### src/rtl/la_iopadctrl_pkg.sv
// la_iopadctrl_pkg: state encoding and stagger step count shared by la_iopadctrl
package la_iopadctrl_pkg;
  typedef enum logic [1:0] {IDLE = 2'd0, SEQ = 2'd1, ACTIVE = 2'd2} state_e;
  function automatic int num_steps(input int npins, input int group);
    return (npins + group - 1) / group;
  endfunction
endpackage

### src/rtl/la_iopadctrl_stagger.sv
// la_iopadctrl_stagger: delay/step counters releasing pins in groups of GROUP every STEPDLY cycles
module la_iopadctrl_stagger
  import la_iopadctrl_pkg::*;
#(
  parameter int NPINS   = 8,
  parameter int GROUP   = 4,
  parameter int STEPDLY = 16
) (
  input  logic             clk,
  input  logic             nreset,
  input  logic             start,
  input  logic             abort,
  output logic [NPINS-1:0] mask,
  output logic             done
);
  localparam int NSTEP = num_steps(NPINS, GROUP);
  localparam int CW = $clog2(STEPDLY + 1);
  localparam int SW = $clog2(NSTEP + 1);
  logic on_q, on_d, tick, last, adv;
  logic [CW-1:0] cnt_q, cnt_d;
  logic [SW-1:0] step_q, step_d;
  logic [NPINS-1:0] mask_q, mask_d;
  always_comb begin
    tick = cnt_q == CW'(STEPDLY - 1);
    last = step_q == SW'(NSTEP - 1);
    adv = on_q & tick & ~last;
    on_d = start | (on_q & ~abort);
    step_d = (start | abort) ? '0 : adv ? step_q + 1'b1 : step_q;
    // counter holds at terminal count once the last group is out
    cnt_d = (start | abort | adv) ? '0 : (on_q & ~tick) ? cnt_q + 1'b1 : cnt_q;
  end
  for (genvar i = 0; i < NPINS; i++) begin : g_mask
    assign mask_d[i] = on_d & (SW'(i / GROUP) <= step_d);
  end
  always_ff @(posedge clk) begin
    if (!nreset) begin
      on_q <= 1'b0;
      cnt_q <= '0;
      step_q <= '0;
      mask_q <= '0;
    end else begin
      on_q <= on_d;
      cnt_q <= cnt_d;
      step_q <= step_d;
      mask_q <= mask_d;
    end
  end
  assign mask = mask_q;
  assign done = &mask_d;
endmodule

### src/rtl/la_iopadctrl.sv
// la_iopadctrl: per-pin ie/oe/cfg shadow registers with staggered power-up release of one padring side.
// Optional registered shadow readback port under LA_IOPADCTRL_READBACK_EN.
module la_iopadctrl
  import la_iopadctrl_pkg::*;
#(
  parameter int NPINS   = 8,
  parameter int CFGW    = 8,
  parameter int GROUP   = 4,
  parameter int STEPDLY = 16,
  parameter int AW      = (NPINS > 1) ? $clog2(NPINS) : 1
) (
  input  logic                  clk,
  input  logic                  nreset,
  input  logic                  en,
  input  logic                  wr_valid,
  output logic                  wr_ready,
  input  logic [AW-1:0]         wr_addr,
  input  logic                  wr_ie,
  input  logic                  wr_oe,
  input  logic [CFGW-1:0]       wr_cfg,
`ifdef LA_IOPADCTRL_READBACK_EN
  input  logic [AW-1:0]         rd_addr,
  output logic                  rd_ie,
  output logic                  rd_oe,
  output logic [CFGW-1:0]       rd_cfg,
`endif
  output logic [NPINS-1:0]      ie,
  output logic [NPINS-1:0]      oe,
  output logic [NPINS*CFGW-1:0] cfg,
  output logic                  busy,
  output logic                  active,
  output logic                  err
);
  state_e state_q, state_d;
  logic [NPINS-1:0] sh_ie_q, sh_ie_d, sh_oe_q, sh_oe_d, ie_q, ie_d, oe_q, oe_d, mask;
  logic [NPINS*CFGW-1:0] sh_cfg_q, sh_cfg_d, cfg_q, cfg_d;
  logic err_q, err_d, we, hit, start, abort, done;
  assign wr_ready = state_q != SEQ;
  always_comb begin
    we = wr_valid & wr_ready;
    hit = 32'(wr_addr) < 32'(NPINS);
    sh_ie_d = sh_ie_q;
    sh_oe_d = sh_oe_q;
    sh_cfg_d = sh_cfg_q;
    if (we && hit) begin
      sh_ie_d[wr_addr] = wr_ie;
      sh_oe_d[wr_addr] = wr_oe;
      sh_cfg_d[32'(wr_addr)*CFGW +: CFGW] = wr_cfg;
    end
    err_d = err_q | (we & ~hit);
    start = (state_q == IDLE) & en;
    abort = (state_q != IDLE) & ~en;
    state_d = !en ? IDLE : (state_q == IDLE) ? SEQ : (state_q == SEQ && done) ? ACTIVE : state_q;
    // cfg is left ungated so it settles before the drivers are enabled
    ie_d = sh_ie_q & mask;
    oe_d = sh_oe_q & mask;
    cfg_d = sh_cfg_q;
  end
  la_iopadctrl_stagger #(
    .NPINS(NPINS),
    .GROUP(GROUP),
    .STEPDLY(STEPDLY)
  ) u_stagger (
    .clk(clk),
    .nreset(nreset),
    .start(start),
    .abort(abort),
    .mask(mask),
    .done(done)
  );
  always_ff @(posedge clk) begin
    if (!nreset) begin
      state_q <= IDLE;
      sh_ie_q <= '0;
      sh_oe_q <= '0;
      sh_cfg_q <= '0;
      err_q <= 1'b0;
      ie_q <= '0;
      oe_q <= '0;
      cfg_q <= '0;
    end else begin
      state_q <= state_d;
      sh_ie_q <= sh_ie_d;
      sh_oe_q <= sh_oe_d;
      sh_cfg_q <= sh_cfg_d;
      err_q <= err_d;
      ie_q <= ie_d;
      oe_q <= oe_d;
      cfg_q <= cfg_d;
    end
  end
  assign ie = ie_q;
  assign oe = oe_q;
  assign cfg = cfg_q;
  assign busy = state_q == SEQ;
  assign active = state_q == ACTIVE;
  assign err = err_q;
`ifdef LA_IOPADCTRL_READBACK_EN
  logic rd_hit, rd_ie_q, rd_ie_d, rd_oe_q, rd_oe_d;
  logic [CFGW-1:0] rd_cfg_q, rd_cfg_d;
  always_comb begin
    rd_hit = 32'(rd_addr) < 32'(NPINS);
    rd_ie_d = rd_hit ? sh_ie_q[rd_addr] : 1'b0;
    rd_oe_d = rd_hit ? sh_oe_q[rd_addr] : 1'b0;
    rd_cfg_d = rd_hit ? sh_cfg_q[32'(rd_addr)*CFGW +: CFGW] : '0;
  end
  always_ff @(posedge clk) begin
    if (!nreset) begin
      rd_ie_q <= 1'b0;
      rd_oe_q <= 1'b0;
      rd_cfg_q <= '0;
    end else begin
      rd_ie_q <= rd_ie_d;
      rd_oe_q <= rd_oe_d;
      rd_cfg_q <= rd_cfg_d;
    end
  end
  assign rd_ie = rd_ie_q;
  assign rd_oe = rd_oe_q;
  assign rd_cfg = rd_cfg_q;
`endif
endmodule

### config.mk
export PLATFORM = asap7
export DESIGN_NAME = la_iopadctrl
export DESIGN_NICKNAME = d
export VERILOG_FILES = /design/src/rtl/la_iopadctrl_pkg.sv /design/src/rtl/la_iopadctrl_stagger.sv /design/src/rtl/la_iopadctrl.sv
export SDC_FILE = /design/constraint.sdc
export NUM_CORES = 1
export LEC_CHECK = 0
export BUFFER_PORTS_ARGS = -buffer_cell BUFx2_ASAP7_75t_R
export CAP_MARGIN = 5
export CORE_MARGIN = 1
export CORE_UTILIZATION = 45
export CORNER = BC
export CTS_BUF_LIST = BUFx16f_ASAP7_75t_R
export CTS_CLUSTER_DIAMETER = 40
export DETAILED_ROUTE_END_ITERATION = 6
export PLACE_DENSITY_LB_ADDON = 0.3
export SLEW_MARGIN = 20
export SYNTH_ARGS = -nofsm -noshare
export SYNTH_HDL_FRONTEND = slang
export SYNTH_HIERARCHICAL = 1
export SYNTH_MINIMUM_KEEP_SIZE = 0
export SYNTH_SLANG_ARGS = --single-unit
export TNS_END_PERCENT = 20
### constraint.sdc
# times in ps, capacitances in fF
create_clock -name clk -period 419 [get_ports clk]
set_input_delay 41.9 -clock clk [delete_from_list [all_inputs] [get_ports clk]]
set_output_delay 41.9 -clock clk [all_outputs]
set_load 5 [all_outputs]
==> flow_summary_export.csv, run 1 <==
group,metric,value,unit
run,drv_cap,0,
yosys,yosys_warnings,33,
yosys,synth_compound_gate_area_share,0.139,
layout,multi_input_area,28.3,sq um
sta,period_needed,216,ps
global_route,grt_max_degree,70,
clock_network,numCtsBuffers,17,
yosys,synthSimpleGateAreaFrac,0.180,
layout,nets,788,
yosys,syn_area_per_cell,0.130,sq um
placed_design,postPlaceCellArea,96.3,sq um
floorplanning,die_area,257,sq um
yosys,ys_async_sr_fraction,0,
yosys,synth_adder_area_share,0,
worst_setup_path,end_kind,"flop",
placed_design,portBuffers,99,
sta,fmax,4620,MHz
worst_hold_path,min_from,"en",
power,p_leak,70.5,nW
routing,avgRoutedWirePerCell,1.84,um
worst_setup_path,critPathKind,"flop to flop",
run_status,status,"finished clean",
layout,fillerInstances,987,
routing,route.detailed.drc,0,
worst_setup_path,r2r_slack,203,ps
clock_network,postCtsSetupRepairBufs,0,
worst_setup_path,path_cells,"OR2x2, OR5x2, NAND3x1, AND4x1, AO21x1, AND3x1",
sta,rsz0062_at_grt,"no",
layout,area_growth,17.8,%
yosys,yosysTopAreaCell,"DFFHQNx1",
power,ir_drop,5.08,mV
yosys,synthCells,684,
worst_setup_path,cp_slowest_cell,"DFFHQNx1",
yosys,synth_comb_area_leader,"simple AND/OR/NAND/NOR gates",
worst_setup_path,crit_required,455,ps
routing,wl,1630,um
routing,via_per_inst,6.18,
sta,tightest_slew,186,ps
worst_hold_path,hold_depth,2,
clock_network,path_clk_slew,10,ps
worst_setup_path,worstSetupStartpointType,"flop",
clock_network,cts_repair_resize_count,0,
floorplanning,core_area,193,sq um
floorplanning,ios,101,
worst_hold_path,whs_endpoint,"state_q[1]$_SDFFE_PP0P_",
worst_setup_path,critPathArrivalTime,253,ps
global_route,use_m3,0.150,
layout,antenna_cells,0,
clock_network,cts.sinks,171,
yosys,ys_types,27,
routing,drt_iter0_drc,167,
yosys,synth_nets,701,
clock_network,cts-hold-fix-buffers,0,
worst_setup_path,critPathBufInv,0,
worst_setup_path,r2r-end,"state_q[1]$_SDFFE_PP0P_",
yosys,synth-seq-cells,171,
sta,setup_violations,0,
power,powerDensity,14200,nW/um^2
global_route,grt_pass1_wl,2570,um
sta,tns,0,ps
routing,ant_nets,0,
placed_design,routabilityCongestion,0.559,
worst_setup_path,crit_fanout,5,
layout,layout-drive-gt1-share,0.358,
sta,slew_viol_final,0,
floorplanning,start_util,0.461,
yosys,yosysSeqAreaShare,0.562,
sta,max_slew_margin,0.417,
yosys,syn_area,88.8,sq um
clock_network,cts-htree-levels,4,
worst_hold_path,hold_class,"input port to flop",
global_route,grt-busiest-layer,"M2",
routing,firstDrtPassIters,4,
global_route,grt_overflow,0,
clock_network,insertion_delay,49,ps
layout,regArea,49.9,sq um
global_route,use_m4,0.0269,
sta,fin_skew,7.07,ps
placed_design,hpwl,1110,um
floorplanning,core.rowCount,51,
layout,final_cell_area,105,sq um
worst_setup_path,regToRegStartpoint,"u_stagger/mask[3]$_SDFF_PN0_",
floorplanning,die_w,16.0,um
sta,timing.final.crit_share,0.516,
worst_setup_path,max_stage_delay,49,ps
clock_network,cts_root_buf,"BUFx16f",
global_route,m2_usage,0.180,
worst_setup_path,cp_top_family,"simple AND/OR/NAND/NOR gates",
floorplanning,dieHeight,16.0,um
clock_network,cts.path.max_buffers,2,
yosys,synth_top_area_frac,0.562,
worst_setup_path,rr_worst_depth,6,
yosys,yosys-top-cells-area,"DFFHQNx1, AND2x2, INVx1",
sta,finalHoldViolations,0,
routing,dr_total_vias,5472,
global_route,grt_usage,0.0785,
global_route,grt_pass1_vias,5202,
yosys,synth_ff_type,"DFFHQNx1",
yosys,synth_xor_area_frac,0,
clock_network,cts_tree,"built",
stage by stage:
step	hold slack, ps	utilization	setup WS, ps	power [mW]	std cells
floorplan	39.4	-	214	0.706	684
global placement	40.3	0.500	176	0.716	854
detailed placement	40.4	0.500	173	0.717	854
CTS	8.42	0.543	204	1.49	886
global route	9.87	0.543	199	1.51	886
finish	8.15	0.543	203	1.48	886
report_power, final:
part           switching (mW)  leakage, nW  internal, mW
Clock                   0.276         8.00         0.509
Combinational          0.0416         34.3        0.0225
Sequential            0.00366         28.2         0.632
layout make-up:
type / instances / share of cell area
Clock buffer: 23 / 0.0705
Tie cell: 1 / 0.000418
Multi-Input combinational cell: 304 / 0.271
Sequential cell: 171 / 0.477
Tap cell: 102 / 0.0284
Clock inverter: 9 / 0.00878
Inverter: 176 / 0.0744
Timing Repair Buffer: 100 / 0.0698
cells by family (layout without fill, tap and decap cells):
kind of cell,after synthesis,in the layout
other,1,1
buffers and inverters,208,308
AOI/OAI and AO/OA,127,127
DFF,171,171
and+or+nand+nor,177,177
flip-flops by register name, indices dropped and copies added (netlist names):
name              flops
cfg                  64
u_stagger/cnt_q       5
sh_oe_q               8
u_stagger/step_q      2
u_stagger/mask        2
ie                    8
cfg_d                64
oe                    8
state_q               2
sh_ie_q               8
placed cells by master, fill, tap and decap left out:
master,synthesis,layout
NOR2x2,4,4
AOI21x1,1,1
TIELOx1,1,1
AND3x1,56,56
AND4x1,2,2
OR4x1,1,1
AO211x2,2,2
INVx3,1,4
INVx5,0,2
AND2x2,89,89
BUFx2,24,99
OR5x2,1,1
INVx2,1,4
OA21x2,29,29
OR3x1,6,6
NAND2x1,11,11
BUFx3,2,1
OR3x2,1,1
AO21x1,77,77
NOR2x1,2,2
CKINVDCx5p33,0,1
INVx1,173,173
INVx4,1,1
NAND3x1,2,2
BUFx16f,0,23
OA211x2,18,18
OR2x2,2,2
DFFHQNx1,171,171
per-layer routing:
metal / wire, um / up-vias
M3: 764 / 258
M4: 102 / 72
M6: 0 / 0
M5: 61 / 0
M7: 0 / -
M1: - / 2248
M2: 706 / 2894
worst max path at each step:
stage	start	to	slack (ps)	cells past startpoint
after CTS	u_stagger/mask[3]$_SDFF_PN0_	state_q[1]$_SDFFE_PP0P_	204	6
final	u_stagger/mask[3]$_SDFF_PN0_	state_q[1]$_SDFFE_PP0P_	203	6
after global placement	nreset	cfg_d[55]$_SDFFE_PN0P_	176	5
after detailed placement	nreset	cfg_d[57]$_SDFFE_PN0P_	173	5
after floorplan	u_stagger/mask[3]$_SDFF_PN0_	state_q[1]$_SDFFE_PP0P_	214	6
after global routing	u_stagger/mask[3]$_SDFF_PN0_	state_q[1]$_SDFFE_PP0P_	199	6
cells in the mapped netlist, types with 2 or more instances:
cell        n
NAND2x1    11
OR3x1       6
AND4x1      2
BUFx4f      2
OA21x2     29
BUFx3       2
DFFHQNx1  171
AND3x1     56
OA211x2    18
AO21x1     77
AO211x2     2
NAND3x1     2
OR2x2       2
AND2x2     89
NOR2x1      2
BUFx2      24
NOR2x2      4
INVx1     173
BUFx6f      4
(Power assumes the default switching activity.)
==> inputs of run 2 (changes only) <==
ABC_AREA = 1   (was default)
clock period = 190 ps   (was 419 ps; I/O delays follow)
==> run 2 against run 1 <==
Net effect:
- area after synthesis increased by 19%
- final cell count up 13%
- sequential share of layout area shrank 6.6 points
- final area up 16%
- clock skew is 2.1 ps lower
- largest power group unchanged
==> flow_summary_export.csv, run 2 <==
group,metric,value,unit
layout,final_cell_mix,"DFFHQNx1, INVx1, BUFx2, NOR2x1, OAI21x1",
sta,fin_skew,4.98,ps
layout,mostFrequentLayoutCell,"DFFHQNx1",
run_status,status,"finished clean",
yosys,ys_async_sr_fraction,0,
layout,multi_input_area,43.5,sq um
routing,firstDrtPassIters,4,
clock_network,cts-htree-levels,4,
placed_design,hpwl,1150,um
sta,tightest_slew,121,ps
power,p_switching,0.784,mW
clock_network,cts.sinks,171,
yosys,synth_nets,800,
routing,dr_total_vias,5868,
sta,rsz0062_at_grt,"no",
clock_network,numCtsBuffers,17,
routing,wl,1670,um
global_route,grt_usage,0.0706,
worst_setup_path,cp-startpoint,"u_stagger/cnt_q[1]$_SDFFE_PP0P_",
worst_setup_path,regToRegStartpoint,"u_stagger/cnt_q[1]$_SDFFE_PP0P_",
clock_network,cts_root_buf,"BUFx16f",
power,p_leak,73.3,nW
global_route,grt_max_degree,47,
floorplanning,ios,101,
floorplanning,die_area,301,sq um
worst_setup_path,end_kind,"flop",
routing,ant_nets,0,
run,drv_cap,0,
yosys,synthCells,783,
power,power_frac_comb,0.082,
worst_hold_path,hold_depth,3,
global_route,grt_pass1_wl,2690,um
global_route,grt-busiest-layer,"M2",
yosys,synth_top_area_frac,0.470,
worst_setup_path,r2r_slack,10,ps
clock_network,path_clk_slew,11,ps
worst_hold_path,hold_class,"input port to flop",
yosys,ys_types,26,
sta,whs,4.91,ps
sta,finalHoldViolations,0,
global_route,grt_pass1_vias,5588,
sta,period_needed,180,ps
global_route,grt_overflow,0,
yosys,synth_comb_area_leader,"simple AND/OR/NAND/NOR gates",
worst_setup_path,cp-endpoint,"state_q[1]$_SDFFE_PP0P_",
global_route,use_m3,0.132,
power,p_int,2.42,mW
layout,nets,890,
yosys,yosys_warnings,33,
global_route,use_m4,0.0232,
sta,max_slew_margin,0.620,
sta,tns,0,ps
clock_network,insertion_delay,48,ps
worst_setup_path,worstSetupStartpointType,"flop",
floorplanning,core.rowCount,56,
yosys,synth_xor_area_frac,0.00151,
worst_setup_path,critPathArrivalTime,220,ps
routing,drt_iter0_drc,125,
yosys,synth-seq-cells,171,
yosys,yosysTopAreaCell,"DFFHQNx1",
sta,timing.final.crit_share,0.950,
sta,fmax,5540,MHz
layout,regArea,49.9,sq um
yosys,syn_area,106,sq um
worst_setup_path,critPathKind,"flop to flop",
yosys,synth_ff_type,"DFFHQNx1",
yosys,synthSimpleGateAreaFrac,0.262,
yosys,synth_most_common_cell,"DFFHQNx1",
clock_network,postCtsSetupRepairBufs,0,
clock_network,cts.path.max_buffers,2,
layout,fillerInstances,1158,
placed_design,routabilityCongestion,0.528,
power,total_power,3.20,mW
power,power.share.clock,0.476,
floorplanning,core_area,231,sq um
routing,avgRoutedWirePerCell,1.68,um
floorplanning,dieHeight,17.4,um
yosys,yosys-top-cells-area,"DFFHQNx1, OAI21x1, NOR2x1",
layout,layout-drive-gt1-share,0.267,
placed_design,portBuffers,99,
worst_setup_path,rr_worst_depth,9,
worst_setup_path,r2r-end,"state_q[1]$_SDFFE_PP0P_",
sta,setup_violations,0,
layout,area_growth,14.4,%
floorplanning,start_util,0.459,
worst_setup_path,crit_fanout,3,
yosys,yosysSeqAreaShare,0.470,
worst_setup_path,crit_required,230,ps
power,p_sw_frac,0.245,
power,ir_drop,12.5,mV
global_route,m2_usage,0.164,
yosys,synthTopCellsByCount,"DFFHQNx1, INVx1, NOR2x1",
power,power_frac_seq,0.442,
clock_network,cts_tree,"built",
layout,antenna_cells,0,
power,powerDensity,26400,nW/um^2
yosys,synth_adder_area_share,0,
sta,slew_viol_final,0,
yosys,syn_area_per_cell,0.135,sq um
floorplanning,die_w,17.4,um
yosys,synth_compound_gate_area_share,0.147,
routing,route.detailed.drc,0,
routing,via_per_inst,5.88,
-- run 2: cell types whose count changed in the layout (fill, tap and decap cells not counted), moves of 13 or more --
cell and delta:
OA21x2 -28, INVx1 -13, AND3x1 -30, BUFx3 +16, NAND3x1 +39, AOI21x1 +47, NOR2x1 +95, OAI21x1 +82
AO21x1 -75, AND2x2 -57, OA211x2 -18, NOR2x2 +24
-- run 2: worst min-delay path by stage --
stage / from / end
floorplan: nreset / u_stagger/mask[3]$_SDFF_PN0_
global placement: cfg_d[5]$_SDFFE_PN0P_ / cfg[5]$_SDFF_PN0_
detailed placement: cfg_d[56]$_SDFFE_PN0P_ / cfg[56]$_SDFF_PN0_
CTS: wr_oe / sh_oe_q[1]$_SDFFE_PN0P_
global route: wr_cfg[4] / cfg_d[4]$_SDFFE_PN0P_
finish: wr_cfg[2] / cfg_d[2]$_SDFFE_PN0P_
-- run 2: timing repair --
action | 4_1_cts | 5_1_grt
endpoints found under the setup margin | 0 | 5
gates resized for setup | 0 | 1
endpoints found under the hold margin | 5 | 0
hold buffers | 3 | 0
-- run 2: area by class of cell --
type                       instances  share of cell area
tap                              112              0.0269
clock inverter                    13             0.00733
inverter                         166              0.0615
timing repair buffer             128              0.0841
sequential                       171               0.411
multi-input combinational        388               0.359
tie                                1            0.000360
clock buffer                      19              0.0502
-- run 2: cell families (layout without fill, tap and decap cells) --
kind of cell / after synthesis / in the layout
and+or+nand+nor: 253 / 253
buffers and inverters: 223 / 326
DFF: 171 / 171
AOI/OAI and AO/OA: 134 / 134
other: 1 / 1
xor gates and xnor gates: 1 / 1
-- run 2: stage by stage --
| step | cell area (sq um) | utilization | instances | worst slack, ps |
|---|---|---|---|---|
| after floorplan | 106 | - | 783 | 5.73 |
| after global placement | 114 | 0.494 | 963 | 8.40 |
| after detailed placement | 114 | 0.494 | 963 | 5.33 |
| final | 121 | 0.525 | 998 | 9.53 |
| after CTS | 121 | 0.525 | 998 | 3.61 |
| after global routing | 121 | 0.525 | 998 | 1.90 |
-- run 2: power groups by stage --
stage | clock network, mW | logic (mW) | registers [mW]
2_1_floorplan | 0 | 0.234 | 1.45
3_3_place_gp | 0 | 0.261 | 1.45
3_5_place_dp | 0 | 0.262 | 1.45
4_1_cts | 1.54 | 0.264 | 1.41
5_1_grt | 1.59 | 0.274 | 1.41
6_report | 1.52 | 0.263 | 1.41
-- run 2: critical path: stages (launching register included) --
cell and delay, ps:
DFFHQNx1 44, NOR2x2 14, NAND2x2 16, NOR3x1 17
NAND3x1 19, NAND2x2 9, AOI21x1 9, AND3x1 25
NOR2x1 11, NOR2x1 8
-- run 2: per-layer routing --
layer	vias up	wire (um)	share of wire
M1	2524	-	-
M2	3021	698	0.42
M3	235	764	0.46
M4	84	133	0.079
M5	4	77	0.046
M6	0	0	0
M7	-	0	0
==> inputs of run 3 (changes only) <==
CELL_PAD_IN_SITES_DETAIL_PLACEMENT = 1   (was default)
CELL_PAD_IN_SITES_GLOBAL_PLACEMENT = 1   (was default)
CORE_UTILIZATION = 42   (was 45)
==> run 3 against run 2 <==
Net effect:
- the run now ends with negative hold slack unresolved
- non-clock buffer count shrank 3
- flip-flop and latch count stayed put
- fmax fell by 1.9%
- final cell count did not move
- count of clock-buffer cells in the layout did not move
- clock skew up 7.3 ps
- via count increased by 0.82%
- sequential power barely moved
- register-to-register slack got worse by 4 ps
- routed wire length rose by 8.4%
- core utilization is 3.5 points lower
- first-iteration DRC count down 15%
- critical endpoint unchanged
- largest cell class unchanged
- largest power group unchanged
==> flow_summary_export.csv, run 3 (same netlist as run 2, synthesis figures left out) <==
group,metric,value,unit
run_status,status,"complete, but fails checks",
run_status,violations,"negative hold slack",
global_route,grt_max_degree,32,
sta,fin_skew,12.2,ps
routing,dr_total_vias,5916,
worst_setup_path,critPathBufInv,0,
worst_setup_path,crit_fanout,3,
worst_setup_path,worstSetupStartpointType,"flop",
sta,max_slew_margin,0.707,
worst_hold_path,hold_class,"input port to flop",
worst_setup_path,end_kind,"flop",
power,total_power,3.20,mW
routing,firstDrtPassIters,3,
routing,ant_nets,0,
worst_setup_path,critPathArrivalTime,218,ps
layout,layout-drive-gt1-share,0.265,
worst_setup_path,cp_slowest_cell,"DFFHQNx1",
worst_setup_path,max_stage_delay,45,ps
power,ir_drop,14.3,mV
layout,antenna_cells,0,
placed_design,portBuffers,99,
sta,period_needed,184,ps
layout,area_growth,14.4,%
layout,stdcell_count,998,
clock_network,numCtsBuffers,17,
power,p_sw_frac,0.246,
sta,timing.final.crit_share,0.968,
layout,multi_input_area,43.5,sq um
sta,setup_violations,0,
floorplanning,core_area,248,sq um
layout,final_cell_mix,"DFFHQNx1, INVx1, BUFx2, NOR2x1, OAI21x1",
clock_network,cts_tree,"built",
floorplanning,die_area,320,sq um
sta,layout_setup_ws,6.00,ps
power,power.share.clock,0.478,
routing,via_per_inst,5.93,
routing,avgRoutedWirePerCell,1.82,um
placed_design,routabilityCongestion,0.521,
worst_setup_path,critPathKind,"flop to flop",
routing,wl,1820,um
clock_network,cts.path.max_buffers,2,
power,power_frac_seq,0.441,
placed_design,dpl_worst_slack,3.12,ps
floorplanning,core.rowCount,58,
clock_network,postCtsSetupRepairBufs,0,
placed_design,numPlacedInstances,965,
power,p_switching,0.788,mW
global_route,grt_usage,0.0715,
power,p_leak,73.0,nW
floorplanning,ios,101,
floorplanning,start_util,0.428,
clock_network,insertion_delay,54,ps
clock_network,cts_root_buf,"BUFx16f",
clock_network,cts-htree-levels,4,
placed_design,hpwl,1300,um
clock_network,path_clk_slew,11,ps
worst_setup_path,cp_top_family,"simple AND/OR/NAND/NOR gates",
run,drv_cap,0,
sta,rsz0062_at_grt,"no",
sta,tns,0,ps
layout,regArea,49.9,sq um
power,power_frac_comb,0.081,
power,p_int,2.41,mW
worst_setup_path,crit_required,224,ps
sta,slew_viol_final,0,
worst_setup_path,path_cells,"NOR2x2, NAND2x2, NOR3x1, NAND3x1, NAND2x2, AOI21x1, AND3x1, NOR2x1, NOR2x1",
clock_network,cts.sinks,171,
layout,fillerInstances,1549,
layout,nets,887,
floorplanning,die_w,17.9,um
routing,route.detailed.drc,0,
routing,drt_iter0_drc,106,
sta,tightest_slew,93.7,ps
sta,whs,-0.973,ps
sta,fmax,5430,MHz
global_route,grt_pass1_vias,5942,
power,powerDensity,26400,nW/um^2
layout,mostFrequentLayoutCell,"DFFHQNx1",
sta,finalHoldViolations,2,
floorplanning,dieHeight,17.9,um
global_route,grt_pass1_wl,2910,um
global_route,grt_overflow,0,
==> run 3: cell count changes in the layout (fill, tap and decap cells not counted), sizes merged <==
cell / before / now
CKINVDC: 0 / 1
BUF: 147 / 144
INV: 179 / 177
==> run 3: metrics by stage <==
| step | instance area [sq um] | utilization | hold slack [ps] |
|---|---|---|---|
| floorplan | 106 | - | 22.1 |
| global placement | 114 | 0.460 | 35.6 |
| detailed placement | 114 | 0.460 | 35.6 |
| CTS | 121 | 0.489 | 0.269 |
| global route | 121 | 0.490 | 0.501 |
| finish | 121 | 0.490 | -0.973 |
==> run 3: worst reg2reg max path, stage delays in order (launching register included) <==
cell and delay [ps]:
DFFHQNx1 45, NOR2x2 15, NAND2x2 16, NOR3x1 17
NAND3x1 19, NAND2x2 9, AOI21x1 9, AND3x1 25
NOR2x1 11, NOR2x1 8
==> run 3: power groups by stage <==
stage	sequential, mW	clock, mW	combinational [mW]
detailed placement	1.45	0	0.262
global placement	1.45	0	0.261
CTS	1.41	1.54	0.263
floorplan	1.45	0	0.234
finish	1.41	1.53	0.261
global route	1.41	1.59	0.273
==> run 3: what timing repair did <==
item,4_1_cts,5_1_grt
resized for setup,0,1
endpoints found under the setup margin,0,1
endpoints found under the hold margin,2,1
hold buffers,1,1
==> run 3: final cells by class <==
| cell class | count | area share |
|---|---|---|
| Clock inverter | 12 | 0.00865 |
| Inverter | 166 | 0.0615 |
| Tap cell | 116 | 0.0279 |
| Multi-Input combinational cell | 388 | 0.359 |
| Sequential cell | 171 | 0.411 |
| Timing Repair Buffer | 125 | 0.0818 |
| Clock buffer | 19 | 0.0502 |
| Tie cell | 1 | 0.000360 |
==> run 3: routing by layer <==
layer	part of all wire	vias up	wire [um]	global-route usage
M6	0	0	0	0
M7	0	-	0	0
M5	0.028	0	51	0.0193
M1	-	2517	-	-
M3	0.49	209	884	0.142
M2	0.42	3126	759	0.163
M4	0.066	64	120	0.0256
==> run 3: worst paths after layout <==
path | startpoint | end | slack [ps] | cells after the start
worst max-delay path | u_stagger/cnt_q[1]$_SDFFE_PP0P_ | state_q[1]$_SDFFE_PP0P_ | 6 | 9
worst min-delay path | wr_cfg[6] | cfg_d[6]$_SDFFE_PN0P_ | -1 | 3
worst max register to register | u_stagger/cnt_q[1]$_SDFFE_PP0P_ | state_q[1]$_SDFFE_PP0P_ | 6 | 9
worst min register to register | cfg_d[5]$_SDFFE_PN0P_ | cfg[5]$_SDFF_PN0_ | 24 | 1
